===== config.mk =====
export PLATFORM = asap7
export DESIGN_NAME = usr_nibble_deframer
export DESIGN_NICKNAME = d
export VERILOG_FILES = /design/src/rtl/usr_nibble_deframer.sv
export SDC_FILE = /design/constraint.sdc
export NUM_CORES = 1
export LEC_CHECK = 0
export ABC_AREA = 1
export BUFFER_PORTS_ARGS = -buffer_cell BUFx2_ASAP7_75t_R
export CAP_MARGIN = 20
export CORE_MARGIN = 1.2
export CORE_UTILIZATION = 55
export CORNER = BC
export CTS_BUF_LIST = BUFx4_ASAP7_75t_R
export CTS_CLUSTER_DIAMETER = 15
export DETAILED_ROUTE_END_ITERATION = 10
export GPL_TIMING_DRIVEN = 0
export PLACE_DENSITY = 0.75
export SETUP_SLACK_MARGIN = 5.0
export SYNTH_ARGS = -nofsm -noshare
export SYNTH_HDL_FRONTEND = slang
export SYNTH_SLANG_ARGS = --single-unit

===== constraint.sdc =====
# times in ps, capacitances in fF
create_clock -name clk -period 245 [get_ports clk]
set_clock_uncertainty 5 [all_clocks]
set_input_delay 49 -clock clk [delete_from_list [all_inputs] [get_ports clk]]
set_output_delay 49 -clock clk [all_outputs]
set_load 2 [all_outputs]

===== src/rtl/usr_nibble_deframer.sv =====
// usr_nibble_deframer
//
// Hunts a serial bit stream for a 4-bit sync word. Once the sync word is
// found, it assembles PAYLOAD_NIBBLES nibbles, MSB first, and queues each
// one in a small FIFO that drains over a valid/ready interface.
//
// Build option: define DEFRAMER_PARITY_EN to expect one odd-parity bit after
// every payload nibble. A nibble that fails the parity check is discarded and
// the frame is aborted.
//
// Parameters
//   SYNC_WORD        sync pattern; the oldest received bit is the MSB
//   PAYLOAD_NIBBLES  nibbles per frame, 1..15
//   FIFO_DEPTH       output FIFO entries, power of two, 2..16
//
// Ports
//   clk        clock, rising edge
//   rst_n      synchronous active-low reset
//   ena        global enable; 0 freezes all state
//   bit_in     serial data bit
//   bit_valid  bit_in is accepted when ena=1
//   nib_data   FIFO head nibble (first received bit in bit 3)
//   nib_last   FIFO head is the final nibble of its frame
//   nib_valid  FIFO not empty
//   nib_ready  consumer accepts the head
//   frame_err  one-cycle pulse when a frame is aborted
//   overflow   sticky; a nibble was dropped because the FIFO was full
//   busy       FSM is not hunting
//
// state      | meaning
// -----------+------------------------------------------------------
// ST_HUNT    | searching for SYNC_WORD in the incoming bits
// ST_PAYLOAD | shifting payload bits into the nibble assembler
// ST_PARITY  | waiting for the parity bit (parity builds only)
module usr_nibble_deframer #(
    parameter logic [3:0] SYNC_WORD       = 4'b1011,
    parameter int         PAYLOAD_NIBBLES = 4,
    parameter int         FIFO_DEPTH      = 4
) (
    input  logic       clk,
    input  logic       rst_n,
    input  logic       ena,
    input  logic       bit_in,
    input  logic       bit_valid,
    output logic [3:0] nib_data,
    output logic       nib_last,
    output logic       nib_valid,
    input  logic       nib_ready,
    output logic       frame_err,
    output logic       overflow,
    output logic       busy
);

    localparam int             AW       = $clog2(FIFO_DEPTH);
    localparam logic [AW:0]    FULL_CNT = (AW+1)'(FIFO_DEPTH);
    localparam logic [AW-1:0]  PTR_ONE  = 1;
    localparam logic [AW:0]    CNT_ONE  = 1;
    localparam logic [3:0]     LAST_NIB = 4'(PAYLOAD_NIBBLES - 1);

`ifdef DEFRAMER_PARITY_EN
    typedef enum logic [1:0] {
        ST_HUNT    = 2'd0,
        ST_PAYLOAD = 2'd1,
        ST_PARITY  = 2'd2
    } state_t;
`else
    typedef enum logic {
        ST_HUNT    = 1'b0,
        ST_PAYLOAD = 1'b1
    } state_t;
`endif

    state_t state_q, state_d;

    // Only the three most recent bits need storing. The fourth bit of the
    // compare window is always the bit being accepted on the current edge.
    logic [2:0]    win_q, win_d;
    logic [3:0]    asm_q, asm_d;
    logic [1:0]    bit_cnt_q, bit_cnt_d;
    logic [3:0]    nib_cnt_q, nib_cnt_d;
    logic          overflow_q;
    logic          frame_err_q;

    logic [4:0]    mem [FIFO_DEPTH];
    logic [AW-1:0] wr_ptr_q, rd_ptr_q;
    logic [AW:0]   count_q;

    logic          accept;
    logic          pop;
    logic          fifo_full;
    logic          fifo_empty;
    logic [3:0]    asm_shift;
    logic          push_req;
    logic [3:0]    push_data;
    logic          push_last;
    logic          drop;
    logic          abort;
    logic          wr_en;

    assign accept     = ena & bit_valid;
    assign fifo_full  = (count_q == FULL_CNT);
    assign fifo_empty = (count_q == '0);
    assign pop        = ena & ~fifo_empty & nib_ready;
    assign asm_shift  = {asm_q[2:0], bit_in};
    assign push_last  = (nib_cnt_q == LAST_NIB);
    assign wr_en      = push_req & ~drop;

    always_comb begin
        state_d   = state_q;
        win_d     = win_q;
        asm_d     = asm_q;
        bit_cnt_d = bit_cnt_q;
        nib_cnt_d = nib_cnt_q;
        push_req  = 1'b0;
        push_data = asm_shift;
        drop      = 1'b0;
        abort     = 1'b0;

        case (state_q)
            ST_HUNT: begin
                if (accept) begin
                    win_d = {win_q[1:0], bit_in};
                    if ({win_q, bit_in} == SYNC_WORD) begin
                        state_d   = ST_PAYLOAD;
                        bit_cnt_d = 2'd0;
                        nib_cnt_d = 4'd0;
                    end
                end
            end
            ST_PAYLOAD: begin
                if (accept) begin
                    asm_d     = asm_shift;
                    bit_cnt_d = bit_cnt_q + 2'd1;
                    if (bit_cnt_q == 2'd3) begin
`ifdef DEFRAMER_PARITY_EN
                        state_d = ST_PARITY;
`else
                        push_req  = 1'b1;
                        push_data = asm_shift;
`endif
                    end
                end
            end
`ifdef DEFRAMER_PARITY_EN
            ST_PARITY: begin
                if (accept) begin
                    // Odd parity: nibble plus parity bit must hold an odd count of ones.
                    if (^{asm_q, bit_in}) begin
                        push_req  = 1'b1;
                        push_data = asm_q;
                    end else begin
                        abort   = 1'b1;
                        state_d = ST_HUNT;
                        win_d   = 3'd0;
                    end
                end
            end
`endif
            default: state_d = ST_HUNT;
        endcase

        // A pop on the same edge frees a slot, so a full FIFO can still take the push.
        if (push_req) begin
            if (fifo_full && !pop) begin
                drop    = 1'b1;
                abort   = 1'b1;
                state_d = ST_HUNT;
                win_d   = 3'd0;
            end else if (push_last) begin
                state_d = ST_HUNT;
                win_d   = 3'd0;
            end else begin
                nib_cnt_d = nib_cnt_q + 4'd1;
                state_d   = ST_PAYLOAD;
            end
        end
    end

    always_ff @(posedge clk) begin
        if (!rst_n) begin
            state_q     <= ST_HUNT;
            win_q       <= 3'd0;
            asm_q       <= 4'd0;
            bit_cnt_q   <= 2'd0;
            nib_cnt_q   <= 4'd0;
            overflow_q  <= 1'b0;
            frame_err_q <= 1'b0;
            wr_ptr_q    <= '0;
            rd_ptr_q    <= '0;
            count_q     <= '0;
        end else begin
            frame_err_q <= abort;
            if (ena) begin
                state_q   <= state_d;
                win_q     <= win_d;
                asm_q     <= asm_d;
                bit_cnt_q <= bit_cnt_d;
                nib_cnt_q <= nib_cnt_d;
                if (drop) begin
                    overflow_q <= 1'b1;
                end
                if (wr_en) begin
                    wr_ptr_q <= wr_ptr_q + PTR_ONE;
                end
                if (pop) begin
                    rd_ptr_q <= rd_ptr_q + PTR_ONE;
                end
                case ({wr_en, pop})
                    2'b10:   count_q <= count_q + CNT_ONE;
                    2'b01:   count_q <= count_q - CNT_ONE;
                    default: count_q <= count_q;
                endcase
            end
        end
    end

    // Storage needs no reset: the outputs are masked whenever the FIFO is empty.
    always_ff @(posedge clk) begin
        if (rst_n && ena && wr_en) begin
            mem[wr_ptr_q] <= {push_last, push_data};
        end
    end

    assign nib_valid = ~fifo_empty;
    assign nib_data  = fifo_empty ? 4'd0 : mem[rd_ptr_q][3:0];
    assign nib_last  = fifo_empty ? 1'b0 : mem[rd_ptr_q][4];
    assign frame_err = frame_err_q;
    assign overflow  = overflow_q;
    assign busy      = (state_q != ST_HUNT);

endmodule


; ---- Word level (Yosys, flattened, before mapping)
; Memories as Yosys holds them, arrays and structs flattened. A register that Yosys moved wholly into a read port is not among the register bits.
; Cells that the tools add are included.
; Widths: inputs -> output; s select.
[word_totals]
register_bits = 22
latchBits = 0
ramBits = 20
romBits = 0
in_bits = 6
wordCells = 78
n_memories = 1
[mem_list]
columns = name, depth, word_bits, rd, rd_clocked_by_memory_dff, write_ports, line_no
row1 = mem, 4, 5, 1, 1, 1, 84  ; logic [4:0] mem [FIFO_DEPTH];
[classes]
addsub = 6
mul = 0
div = 0
magnitude_cmp = 0
n_eq_ne = 9
shifts = 0
mux = 33
n_bitwise = 7
n_reduce_logical = 12
[ops]
columns = op, n
row1 = $mux 4, 7
row2 = $mux 3, 5
row3 = $mux 1, 14
row4 = $mux 2, 5
row5 = $reduce_and 2->1, 4
row6 = $add 2x1->2 const B, 3
row7 = $pmux 3 s2, 1
row8 = $add 4x1->4 const B, 1
row9 = $and 1x1->1, 4
row10 = $eq 2x2->1 const B, 2
row11 = $eq 4x2->1 const B, 1
row12 = $eq 4x4->1 const B, 1
row13 = $ne 2x2->1 const B, 2
row14 = $pmux 2 s2, 1
row15 = $reduce_and 4->1, 1
row16 = $add 3x1->3 const B, 1
row17 = $eq 3x3->1 const B, 1
row18 = $logic_and 1x1->1, 3
row19 = $logic_not 3->1, 1
row20 = $not 1->1, 3
row21 = $reduce_and 3->1, 1
row22 = $sub 3x1->3 const B, 1
row23 = $eq 2x1->1 const B, 1
row24 = $ne 2x1->1 const B, 1
row25 = other kinds (2), 2

; ---- Longest topological paths before layout
; Gate-level depths: netlist (run 1).
[logic_depth]
word_depth = 13
depth_mapped = 8
depth_no_buf = 8

; ---- Worst setup path before layout (run 1)
; OpenSTA, ideal clock, no wires.
[synth_path]
path_kind = register to register
start = reg state_q, in the netlist busy
end = mem mem[2][1]
arrival_ps = 175.0
t_required_ps = 225.6
slack_ps = 50.6
stages_incl_launch_ff = 9
n_path_buf = 1
period_less_slack_ps = 194.4
cell_sequence = DFFHQNx1 INVx4 NAND3x2 NOR2x2 NAND2x2 NOR2x2 BUFx6f AO21x1 OAI21x1
[synth_between]
elab_chain_cells = 7
[synth_rtl]
columns = element, line_no
row1 = from (decl), 73  ; state_t state_q, state_d;
row2 = from (signal assigned), 194  ; state_q <= state_d;
row3 = $mux 1 *, 119  ; case (state_q)
row4 = $mux 1, 163  ; if (push_req) begin
row5 = $not 1->1, 106  ; assign wr_en = push_req & ~drop;
row6 = $and 1x1->1 *, 106
row7 = $logic_and 1x1->1 *, 219  ; if (rst_n && ena && wr_en) begin
row8 = $mux 1 *, 219
row9 = $mux 1 (not written as such) *, 220  ; mem[wr_ptr_q] <= {push_last, push_data};
row10 = to (decl), 84
; Mark *: on every way between the ends. The rest lies on a longest branch, timed or not.

; ---- Final worst setup path (run 1)
[layout_path]
start = reg count_q[0]
end = out nib_data[2]
[layout_between]
elab_chain_cells = 2
[layout_rtl]
columns = element, line_no
row1 = from (decl), 86  ; logic [AW:0] count_q;
row2 = from (signal assigned), 209  ; 2'b10: count_q <= count_q + CNT_ONE;
row3 = from (signal assigned), 210  ; 2'b01: count_q <= count_q - CNT_ONE;
row4 = from (signal assigned), 211  ; default: count_q <= count_q;
row5 = $logic_not 3->1, 102  ; assign fifo_empty = (count_q == '0);
row6 = $mux 4, 225  ; assign nib_data = fifo_empty ? 4'd0 : mem[rd_ptr_q][3:0];
row7 = to (decl), 45  ; output logic [3:0] nib_data,
; No other way between the ends.

==> results of run 1 <==
registers in the layout, indices dropped and copies added (netlist names), named ones only:
| signal | flops |
|---|---|
| rd_ptr_q | 2 |
| nib_cnt_q | 4 |
| bit_cnt_q | 2 |
| mem | 20 |
| overflow | 1 |
| asm_q | 3 |
| busy | 1 |
| win_q | 3 |
| frame_err | 1 |
| count_q | 3 |
| wr_ptr_q | 2 |
critical path, delay by kind of cell, from the launching register on:
kind,cells,cell delay [ps]
compound gates,1,14
simple gates,2,46
flops,1,53
buf+inv,1,17
stage by stage:
step	setup WS (ps)	instance area [µm²]	cells	utilization [%]	hold slack [ps]
5_1_grt	7.722	34.53	317	63.55	20.74
6_report	13.87	34.53	317	63.55	21.14
3_5_place_dp	22.72	33.77	309	62.16	38.22
4_1_cts	12.16	34.51	317	63.53	21.11
2_1_floorplan	50.63	31.17	241	-	36.59
3_3_place_gp	23.35	33.77	309	62.16	38.00
what timing repair did:
item | 4_1_cts | 5_1_grt
setup endpoints to repair | 1 | 1
hold endpoints to repair | 0 | 0
gates resized for setup | 1 | 1
area by class of cell:
| type | instances | area, µm² | area share [%] |
|---|---|---|---|
| tap | 54 | 1.575 | 4.561 |
| buffer | 7 | 0.6561 | 1.900 |
| multi-input combinational | 167 | 16.68 | 48.31 |
| clock inverter | 3 | 0.1750 | 0.5068 |
| clock buffer | 5 | 0.5103 | 1.478 |
| inverter | 23 | 1.064 | 3.083 |
| timing repair buffer | 14 | 1.021 | 2.956 |
| sequential | 44 | 12.85 | 37.20 |
cells in the mapped netlist:
cell type | number | share of area [%]
OA211x2 | 1 | 0.37
AO21x1 | 53 | 15
NOR3x1 | 1 | 0.51
BUFx2 | 5 | 1.2
BUFx6f | 2 | 0.94
OA21x2 | 7 | 2.3
DFFHQNx1 | 44 | 41
NAND2x1 | 17 | 4.8
NOR2x2 | 2 | 0.94
INVx2 | 1 | 0.19
AOI21x1 | 9 | 3.4
NOR2x1 | 26 | 7.3
XOR2x2 | 2 | 1.0
INVx4 | 1 | 0.28
AND3x1 | 9 | 2.5
OAI21x1 | 27 | 10
NAND3x1 | 2 | 1.0
NAND2x2 | 2 | 0.94
NAND3x2 | 1 | 0.94
AND2x2 | 6 | 1.7
AND4x1 | 2 | 0.65
INVx1 | 21 | 2.9
cell families after synthesis:
logic type / count (synthesis)
AOI/OAI and AO/OA: 97
and+or+nand+nor: 68
DFF: 44
xor gates and xnor gates: 2
buffers and inverters: 30
routing by layer:
metal	global-route usage, %	part of all wire, %
M7	0	0
M6	0	0
M5	1.709	2.2
M4	2.179	5.3
M3	13.80	50
M2	14.66	42
power breakdown:
| group | switching [mW] | total, mW | leakage [nW] | internal, mW |
|---|---|---|---|---|
| sequential | 0.000484 | 0.270 | 6.47 | 0.270 |
| combinational | 0.0105 | 0.0166 | 15.4 | 0.00609 |
| clock | 0.0905 | 0.144 | 0.478 | 0.0532 |
| total | 0.101 | 0.430 | 22.3 | 0.329 |
final timing paths:
check                           startpoint           to
worst min-delay path                 rst_n    frame_err
worst max-delay path            count_q[0]  nib_data[2]
worst max register to register  count_q[0]    mem[3][4]
worst min register to register   mem[3][0]    mem[3][0]
==> flow_summary_export.csv, run 1 <==
group,metric,value,unit
status,status,"complete, no violations",
drt,drtAntennaViolNets,0,
cts,post-cts-setup-buffer-count,0,
drt,wl_m2,212,µm
sta,period_share,94.34,%
cts,worstSkewPairLatency,43,ps
cts,clk_pin_slew,20,ps
synthesis,synth-xor-area-share,1.029,%
sta,setup_viol,0,
setup_path,startpoint_type,"flop",
flow_run,maxCapViolCount,0,
setup_path,crit_fanout,6,
synthesis,syn_avg_cell_area,0.1293,µm²
setup_path,worst_r2r_path_depth,8,
synthesis,synthSimpleGateAreaFrac,21.28,%
placed_design,dp_hpwl,401.2,µm
setup_path,r2r_setup_slack,35,ps
floorplan,die_area,98.57,µm²
power,leakage,22.32,nW
floorplan,rows,27,
drt,vias,2054,
grt,grt_pass1_vias,1964,
sta,relSlewSlack,84.02,%
cts,cts_made_buffers,5,
sta,finalHoldViolCount,0,
setup_path,cp_slowest_stage_delay,53,ps
synthesis,ys_ff_latch,44,
synthesis,yosysWarnings,1,
setup_path,cp.required,191,ps
cts,hold_buffers,0,
final_layout,antenna_cells,0,
drt,drt_iter0_drc,12,
floorplan,die_y,9.928,µm
final_layout,nNetsFinal,268,
setup_path,worstSetupPathType,"flop to output port",
drt,first_pass_iters,2,
sta,fmax,4.327,GHz
sta,rsz0062_at_grt,"no",
final_layout,final_cell_mix,"AO21x1, DFFHQNx1, OAI21x1, NOR2x1, INVx1",
sta,period_minus_slack,231.1,ps
setup_path,end_kind,"output port",
floorplan,die_w,9.928,µm
final_layout,n_fill_cell,317,
power,ir_worst_vdd,3.419,mV
synthesis,synth_comb_area_leader,"compound AO/OA/AOI/OAI gates",
setup_path,critPathSlowestCell,"DFFHQNx1",
synthesis,syn-cell-area,31.17,µm²
min_path,whs_path_depth,2,
drt,drc,0,
floorplan,core,54.33,µm²
cts,cts.sinks,44,
power,p_per_area,12470,mW/mm²
power,total_power,0.4304,mW
drt,wl,506,µm
final_layout,final_common_cell,"AO21x1",
final_layout,syn_to_final_growth,10.76,%
cts,clk_path_buf_depth,2,
setup_path,arrival,177,ps
floorplan,initial_utilization,57.38,%
placed_design,io_buffers,14,
sta,worst_pin_slew,51.15,ps
grt,grt_overflow,0,
grt,grt_pass1_wl,857,µm
drt,avgViaCountPerCell,6.479,
cts,htreeDepth,2,
grt,grt.total_usage,6.684,%
setup_path,crit_chain,"NAND2x2 -> NOR2x2 -> AOI21x1 -> BUFx2",
drt,route.m3.wl,254,µm
floorplan,io_pins,15,
cts,cts_root_buf,"BUFx4",
synthesis,synth_fa_ha_area_share,0,%
synthesis,ys_types,22,
final_layout,drive_gt1_share,20.53,%
drt,routedWlPerCell,1.596,µm
grt,grt_max_degree,14,
cts,cts_tree,"done",
synthesis,synth.yosys.seq_area_share,41.16,%
synthesis,syn_nets,247,
drt,m4_length,27,µm
synthesis,syn_inst,241,
sta,finalSetupTns,0,ps
min_path,hp-class,"primary input to flop",
placed_design,place.gp.congestion,0.5591,
synthesis,synth-compound-area-share,31.01,%
sta,slew_viol_final,0,
Power figures use the tool's default switching activity.
==> inputs of run 2 (changes only) <==
--- a/config.mk
+++ b/config.mk
@@ -15,7 +15,7 @@
 export CTS_CLUSTER_DIAMETER = 15
 export DETAILED_ROUTE_END_ITERATION = 10
 export GPL_TIMING_DRIVEN = 0
-export PLACE_DENSITY = 0.75
+export PLACE_DENSITY = 0.78
 export SETUP_SLACK_MARGIN = 5.0
 export SYNTH_ARGS = -nofsm -noshare
 export SYNTH_HDL_FRONTEND = slang
==> constraint.sdc (replaced) <==
# times in ps, capacitances in fF
create_clock -name clk -period 210 [get_ports clk]
set_clock_uncertainty 5 [all_clocks]
set_input_delay 42 -clock clk [delete_from_list [all_inputs] [get_ports clk]]
set_output_delay 42 -clock clk [all_outputs]
set_load 2 [all_outputs]
==> run 2 against run 1 <==
The flow now finishes with violations (setup timing). First-iteration DRC count rose by 75%. Register-to-register slack lost 25 ps. Non-clock buffer count rose by 12. Cell count up 3.8%. Clock power rose by 15%. Hold slack lost 5.3 ps. Core utilization is 2.5 points higher. Critical endpoint is now nib_last. Largest power group unchanged.
==> flow_summary_export.csv, run 2 (synthesis results as in run 1) <==
group,metric,value,unit
status,status,"finished with violations",
status,violations,"setup timing",
final_layout,regArea,12.87,µm²
setup_path,arrival,169,ps
floorplan,die_y,9.928,µm
drt,drtAntennaViolNets,0,
sta,finalSetupTns,-20.21,ps
final_layout,final_common_cell,"AO21x1",
placed_design,io_buffers,14,
min_path,min_to,"frame_err",
sta,period_share,102.7,%
setup_path,end_kind,"output port",
floorplan,rows,27,
setup_path,cp_common_cell,"AO21x1",
setup_path,worst_r2r_path_depth,8,
floorplan,core,54.33,µm²
power,p_per_area,13970,mW/mm²
sta,timing.hold.ws,15.83,ps
final_layout,antenna_cells,0,
floorplan,initial_utilization,57.38,%
drt,route.m3.wl,263,µm
final_layout,final_cell_mix,"AO21x1, DFFHQNx1, OAI21x1, NOR2x1, INVx1",
cts,clk_pin_slew,19,ps
floorplan,die_area,98.57,µm²
flow_run,maxCapViolCount,0,
cts,cts.sinks,44,
setup_path,worstSetupPathType,"flop to output port",
drt,first_pass_iters,2,
grt,grt_max_degree,14,
grt,grt_pass1_vias,1977,
min_path,hp-class,"primary input to flop",
grt,grt.total_usage,6.705,%
final_layout,largest_register_ffs,20,
sta,setup_viol,5,
cts,htreeDepth,2,
grt,grt_overflow,0,
floorplan,io_pins,15,
placed_design,place.gp.congestion,0.5379,
grt,m4_usage,1.974,%
placed_design,dp_hpwl,392.7,µm
grt,grtUsagem2,14.65,%
power,leakage,24.72,nW
setup_path,startpoint_type,"flop",
cts,cts_root_buf,"BUFx4",
final_layout,nNetsFinal,280,
setup_path,cp_num_buf_inv,2,
final_layout,n_fill_cell,304,
cts,cts_tree,"done",
floorplan,die_w,9.928,µm
drt,drt_iter0_drc,21,
drt,m4_length,38,µm
drt,vias,2069,
setup_path,crit_fanout,6,
sta,finalHoldViolCount,0,
cts,clk_path_buf_depth,2,
grt,grt_pass1_wl,858,µm
final_layout,drive_gt1_share,25.45,%
placed_design,place_area,33.77,µm²
setup_path,cp.required,163,ps
drt,avgViaCountPerCell,6.289,
cts,cts_made_buffers,5,
sta,rsz0062_at_grt,"yes",
final_layout,syn_to_final_growth,15.06,%
drt,drc,0,
grt,grt_most_used_layer,"M2",
drt,routedWlPerCell,1.568,µm
drt,wl_m2,201,µm
sta,period_minus_slack,215.7,ps
sta,slew_viol_final,0,
final_layout,design_area,35.87,µm²
sta,fmax,4.635,GHz
final_layout,largestRegisters,"mem x20, nib_cnt_q x4",
grt,m3_usage,13.87,%
min_path,hold_start,"rst_n",
setup_path,critPathSlowestCell,"DFFHQNx2",
final_layout,multi_input_area,16.68,µm²
sta,finalWorstSetupSlack,-5.728,ps
final_layout,regMostFlops,"mem",
min_path,whs_path_depth,2,
power,ir_worst_vdd,2.860,mV
sta,relSlewSlack,84.08,%
setup_path,r2r_setup_slack,10,ps
sta,worst_pin_slew,50.93,ps
final_layout,utilization,66.02,%
drt,wl,516,µm
setup_path,cp_top_family,"flip-flops",
setup_path,cp_slowest_stage_delay,54,ps
setup_path,crit_chain,"INVx3 -> AO21x1 -> AO21x1 -> AOI21x1 -> BUFx3",
cts,worstSkewPairLatency,43,ps
cts,hold_buffers,0,
setup_path,r2r_end,"mem[0][4]",
setup_path,r2r_start,"bit_cnt_q[0]",
==> run 2: changes by cell type in the layout (fill, tap and decap cells not counted), sizes merged <==
cell,previous run,this run
BUF,26,38
==> run 2: through the flow <==
stage	power [mW]	setup WS, ps	instances
final	0.5012	-5.728	329
after global routing	0.5116	-10.52	329
after CTS	0.5028	-5.909	320
after detailed placement	0.3473	-4.982	309
after global placement	0.3472	-4.664	309
after floorplan	0.3414	15.63	241
==> run 2: cell type report <==
class                      instances  share of cell area, %
buffer                             7                  2.033
clock buffer                       5                  1.423
clock inverter                     3                 0.4878
inverter                          23                  3.089
multi-input combinational        167                  46.50
sequential                        44                  35.89
tap                               54                  4.390
timing repair buffer              26                  6.179
==> run 2: repair_timing <==
item / in CTS / in global routing
endpoints found under the setup margin: 21 / 26
gates resized for setup: 14 / 1
cloned: 0 / 0
pin swaps: 2 / 2
setup buffers: 3 / 9
==> run 2: worst max path at each step <==
stage	to	slack (ps)	depth (start not counted)
6_report	nib_last	-6	5
5_1_grt	nib_last	-11	5
4_1_cts	nib_last	-6	5
3_5_place_dp	mem[2][2]	-5	9
3_3_place_gp	mem[1][3]	-5	9
2_1_floorplan	mem[2][1]	16	8
==> run 2: worst reg2reg max path, stage by stage (launching register included) <==
cell and delay [ps]:
DFFHQNx1 51, NOR2x1 16, INVx1 16, NOR2x2 16, NAND2x2 18, NOR2x2 19
BUFx6f 23, AO21x1 19, OAI21x1 6
==> run 2: power by group <==
group          internal (mW)  switching (mW)  total [mW]
clock                 0.0620           0.104       0.166
combinational        0.00726          0.0123      0.0196
sequential             0.315        0.000608       0.315
==> run 2: metal layers <==
layer | share of wire (%) | up-vias
M5 | 2.3 | 0
M2 | 39 | 1102
M7 | 0 | -
M6 | 0 | 0
M3 | 51 | 80
M1 | - | 872
M4 | 7.4 | 15
==> inputs of run 3 (changes only) <==
--- a/config.mk
+++ b/config.mk
@@ -6,12 +6,13 @@
 export NUM_CORES = 1
 export LEC_CHECK = 0
 export ABC_AREA = 1
+export ABC_CLOCK_PERIOD_IN_PS = 210
 export BUFFER_PORTS_ARGS = -buffer_cell BUFx2_ASAP7_75t_R
 export CAP_MARGIN = 20
 export CORE_MARGIN = 1.2
 export CORE_UTILIZATION = 55
 export CORNER = BC
-export CTS_BUF_LIST = BUFx4_ASAP7_75t_R
+export CTS_BUF_LIST = BUFx2_ASAP7_75t_R BUFx4_ASAP7_75t_R BUFx8_ASAP7_75t_R
 export CTS_CLUSTER_DIAMETER = 15
 export DETAILED_ROUTE_END_ITERATION = 10
 export GPL_TIMING_DRIVEN = 0
==> run 3 against run 2 <==
Cell count grew 1.2%. Largest cell class unchanged. Sequential power is essentially flat. Die area is the same. Hold slack gained 2.0 ps. Via count shrank 0.68%. The run still ends with setup timing unresolved. Combinational power is essentially flat. Sequential share of layout area shrank 0.40 points. First-iteration DRC count grew 52%. Critical path depth is the same.
==> flow_summary_export.csv, run 3 (synthesis results as in run 1) <==
group,metric,value,unit
status,status,"finished with violations",
status,violations,"setup timing",
power,pwr-share-seq,63.7,%
final_layout,largestRegisters,"mem x20, nib_cnt_q x4",
final_layout,final_common_cell,"AO21x1",
floorplan,rows,27,
setup_path,crit_chain,"INVx3 -> AO21x1 -> AO21x1 -> AOI21x1 -> BUFx3",
final_layout,largest_register_ffs,20,
sta,finalHoldViolCount,0,
grt,grt_pass1_vias,1986,
drt,avgViaCountPerCell,6.171,
floorplan,initial_utilization,57.38,%
floorplan,die_area,98.57,µm²
drt,first_pass_iters,3,
setup_path,arrival,167,ps
sta,fmax,4.671,GHz
setup_path,crit_fanout,6,
placed_design,pre_cts_slack,-4.982,ps
final_layout,utilization,66.77,%
min_path,hp-class,"primary input to flop",
cts,cts.sinks,44,
placed_design,place.gp.congestion,0.5379,
floorplan,io_pins,15,
setup_path,cp_top_family,"flip-flops",
grt,grt.total_usage,6.712,%
floorplan,die_y,9.928,µm
sta,finalWorstSetupSlack,-4.107,ps
flow_run,maxCapViolCount,0,
sta,period_share,102.0,%
drt,route.m3.wl,259,µm
setup_path,worstSetupPathType,"flop to output port",
power,combPwrFrac,4.0,%
sta,rsz0062_at_grt,"yes",
power,total_power,0.4942,mW
power,p_per_area,13620,mW/mm²
sta,timing.hold.ws,17.80,ps
floorplan,die_w,9.928,µm
power,internal_power,0.3787,mW
setup_path,startpoint_type,"flop",
sta,setup_viol,5,
setup_path,end_kind,"output port",
placed_design,numPlacedInstances,309,
drt,drtAntennaViolNets,0,
setup_path,critPathSlowestCell,"DFFHQNx2",
cts,hold_buffers,0,
cts,htreeDepth,2,
cts,cts_made_buffers,5,
floorplan,core,54.33,µm²
power,power_switching,0.1154,mW
sta,period_minus_slack,214.1,ps
power,p_sw_share,23.36,%
power,ir_worst_vdd,2.666,mV
final_layout,nNetsFinal,284,
power,leakage,25.19,nW
final_layout,drive_gt1_share,27.24,%
drt,routedWlPerCell,1.553,µm
cts,worstSkewPairLatency,40,ps
sta,finalSetupTns,-13.91,ps
drt,wl,517,µm
final_layout,regMostFlops,"mem",
final_layout,fin_cells,333,
setup_path,cp_common_cell,"AO21x1",
drt,vias,2055,
drt,drc,0,
grt,grt_pass1_wl,860,µm
setup_path,cp.required,163,ps
power,clkPwrFrac,32.2,%
drt,m4_length,47,µm
setup_path,cp_num_buf_inv,2,
grt,grt_overflow,0,
final_layout,syn_to_final_growth,16.37,%
final_layout,final_cell_mix,"AO21x1, DFFHQNx1, OAI21x1, NOR2x1, BUFx3",
drt,drt_iter0_drc,32,
grt,grt_max_degree,14,
placed_design,io_buffers,14,
sta,slew_viol_final,0,
drt,wl_m2,199,µm
sta,worst_pin_slew,52.76,ps
cts,clk_path_buf_depth,2,
setup_path,cp_slowest_stage_delay,55,ps
cts,cts_root_buf,"BUFx2",
placed_design,dp_hpwl,392.7,µm
final_layout,design_area,36.28,µm²
final_layout,antenna_cells,0,
final_layout,n_fill_cell,301,
placed_design,place_area,33.77,µm²
cts,clk_pin_slew,28,ps
cts,cts_tree,"done",
sta,relSlewSlack,83.51,%
## run 3: cell count changes in the layout (fill, tap and decap cells not counted), moves of 2 or more
| cell | previous run | this run |
|---|---|---|
| NAND2x1 | 17 | 15 |
| NAND2x2 | 2 | 4 |
| BUFx4 | 5 | 0 |
| BUFx3 | 17 | 21 |
| BUFx2 | 12 | 17 |
## run 3: worst paths after layout
path                    from        end  slack (ps)  cells after the start
setup / recovery        flop   nib_last          -4                      5
hold / removal         rst_n  frame_err          18                      2
setup reg to reg  count_q[0]  mem[2][4]           8                      8
hold reg to reg    mem[3][0]  mem[3][0]          39                      2
## run 3: timing repair
item / 4_1_cts / 5_1_grt
pin swaps: 3 / 3
resized for setup: 14 / 6
endpoints found under the setup margin: 26 / 26
hold endpoints to repair: 0 / 0
setup buffers: 4 / 10
cloned: 0 / 2
## run 3: area by class of cell
class,count,area [µm²],share of cell area [%]
sequential,44,12.87,35.49
tap,54,1.575,4.341
timing repair buffer,30,2.537,6.994
buffer,7,0.7290,2.010
clock buffer,6,0.5395,1.487
multi-input combinational,167,16.80,46.30
inverter,23,1.108,3.055
clock inverter,2,0.1166,0.3215
## run 3: routing by layer
layer	GRT usage [%]	up-vias	part of all wire, %
M1	-	880	-
M4	1.974	13	9.1
M7	0	-	0
M6	0	0	0
M3	13.87	88	50
M5	1.965	0	2.1
M2	14.68	1074	38
## run 3: power groups by stage
stage / combinational (mW) / clock, mW / sequential (mW)
finish: 0.0199 / 0.159 / 0.315
global route: 0.0207 / 0.170 / 0.315
CTS: 0.0195 / 0.162 / 0.315
detailed placement: 0.0194 / 0 / 0.328
global placement: 0.0193 / 0 / 0.328
floorplan: 0.0136 / 0 / 0.328
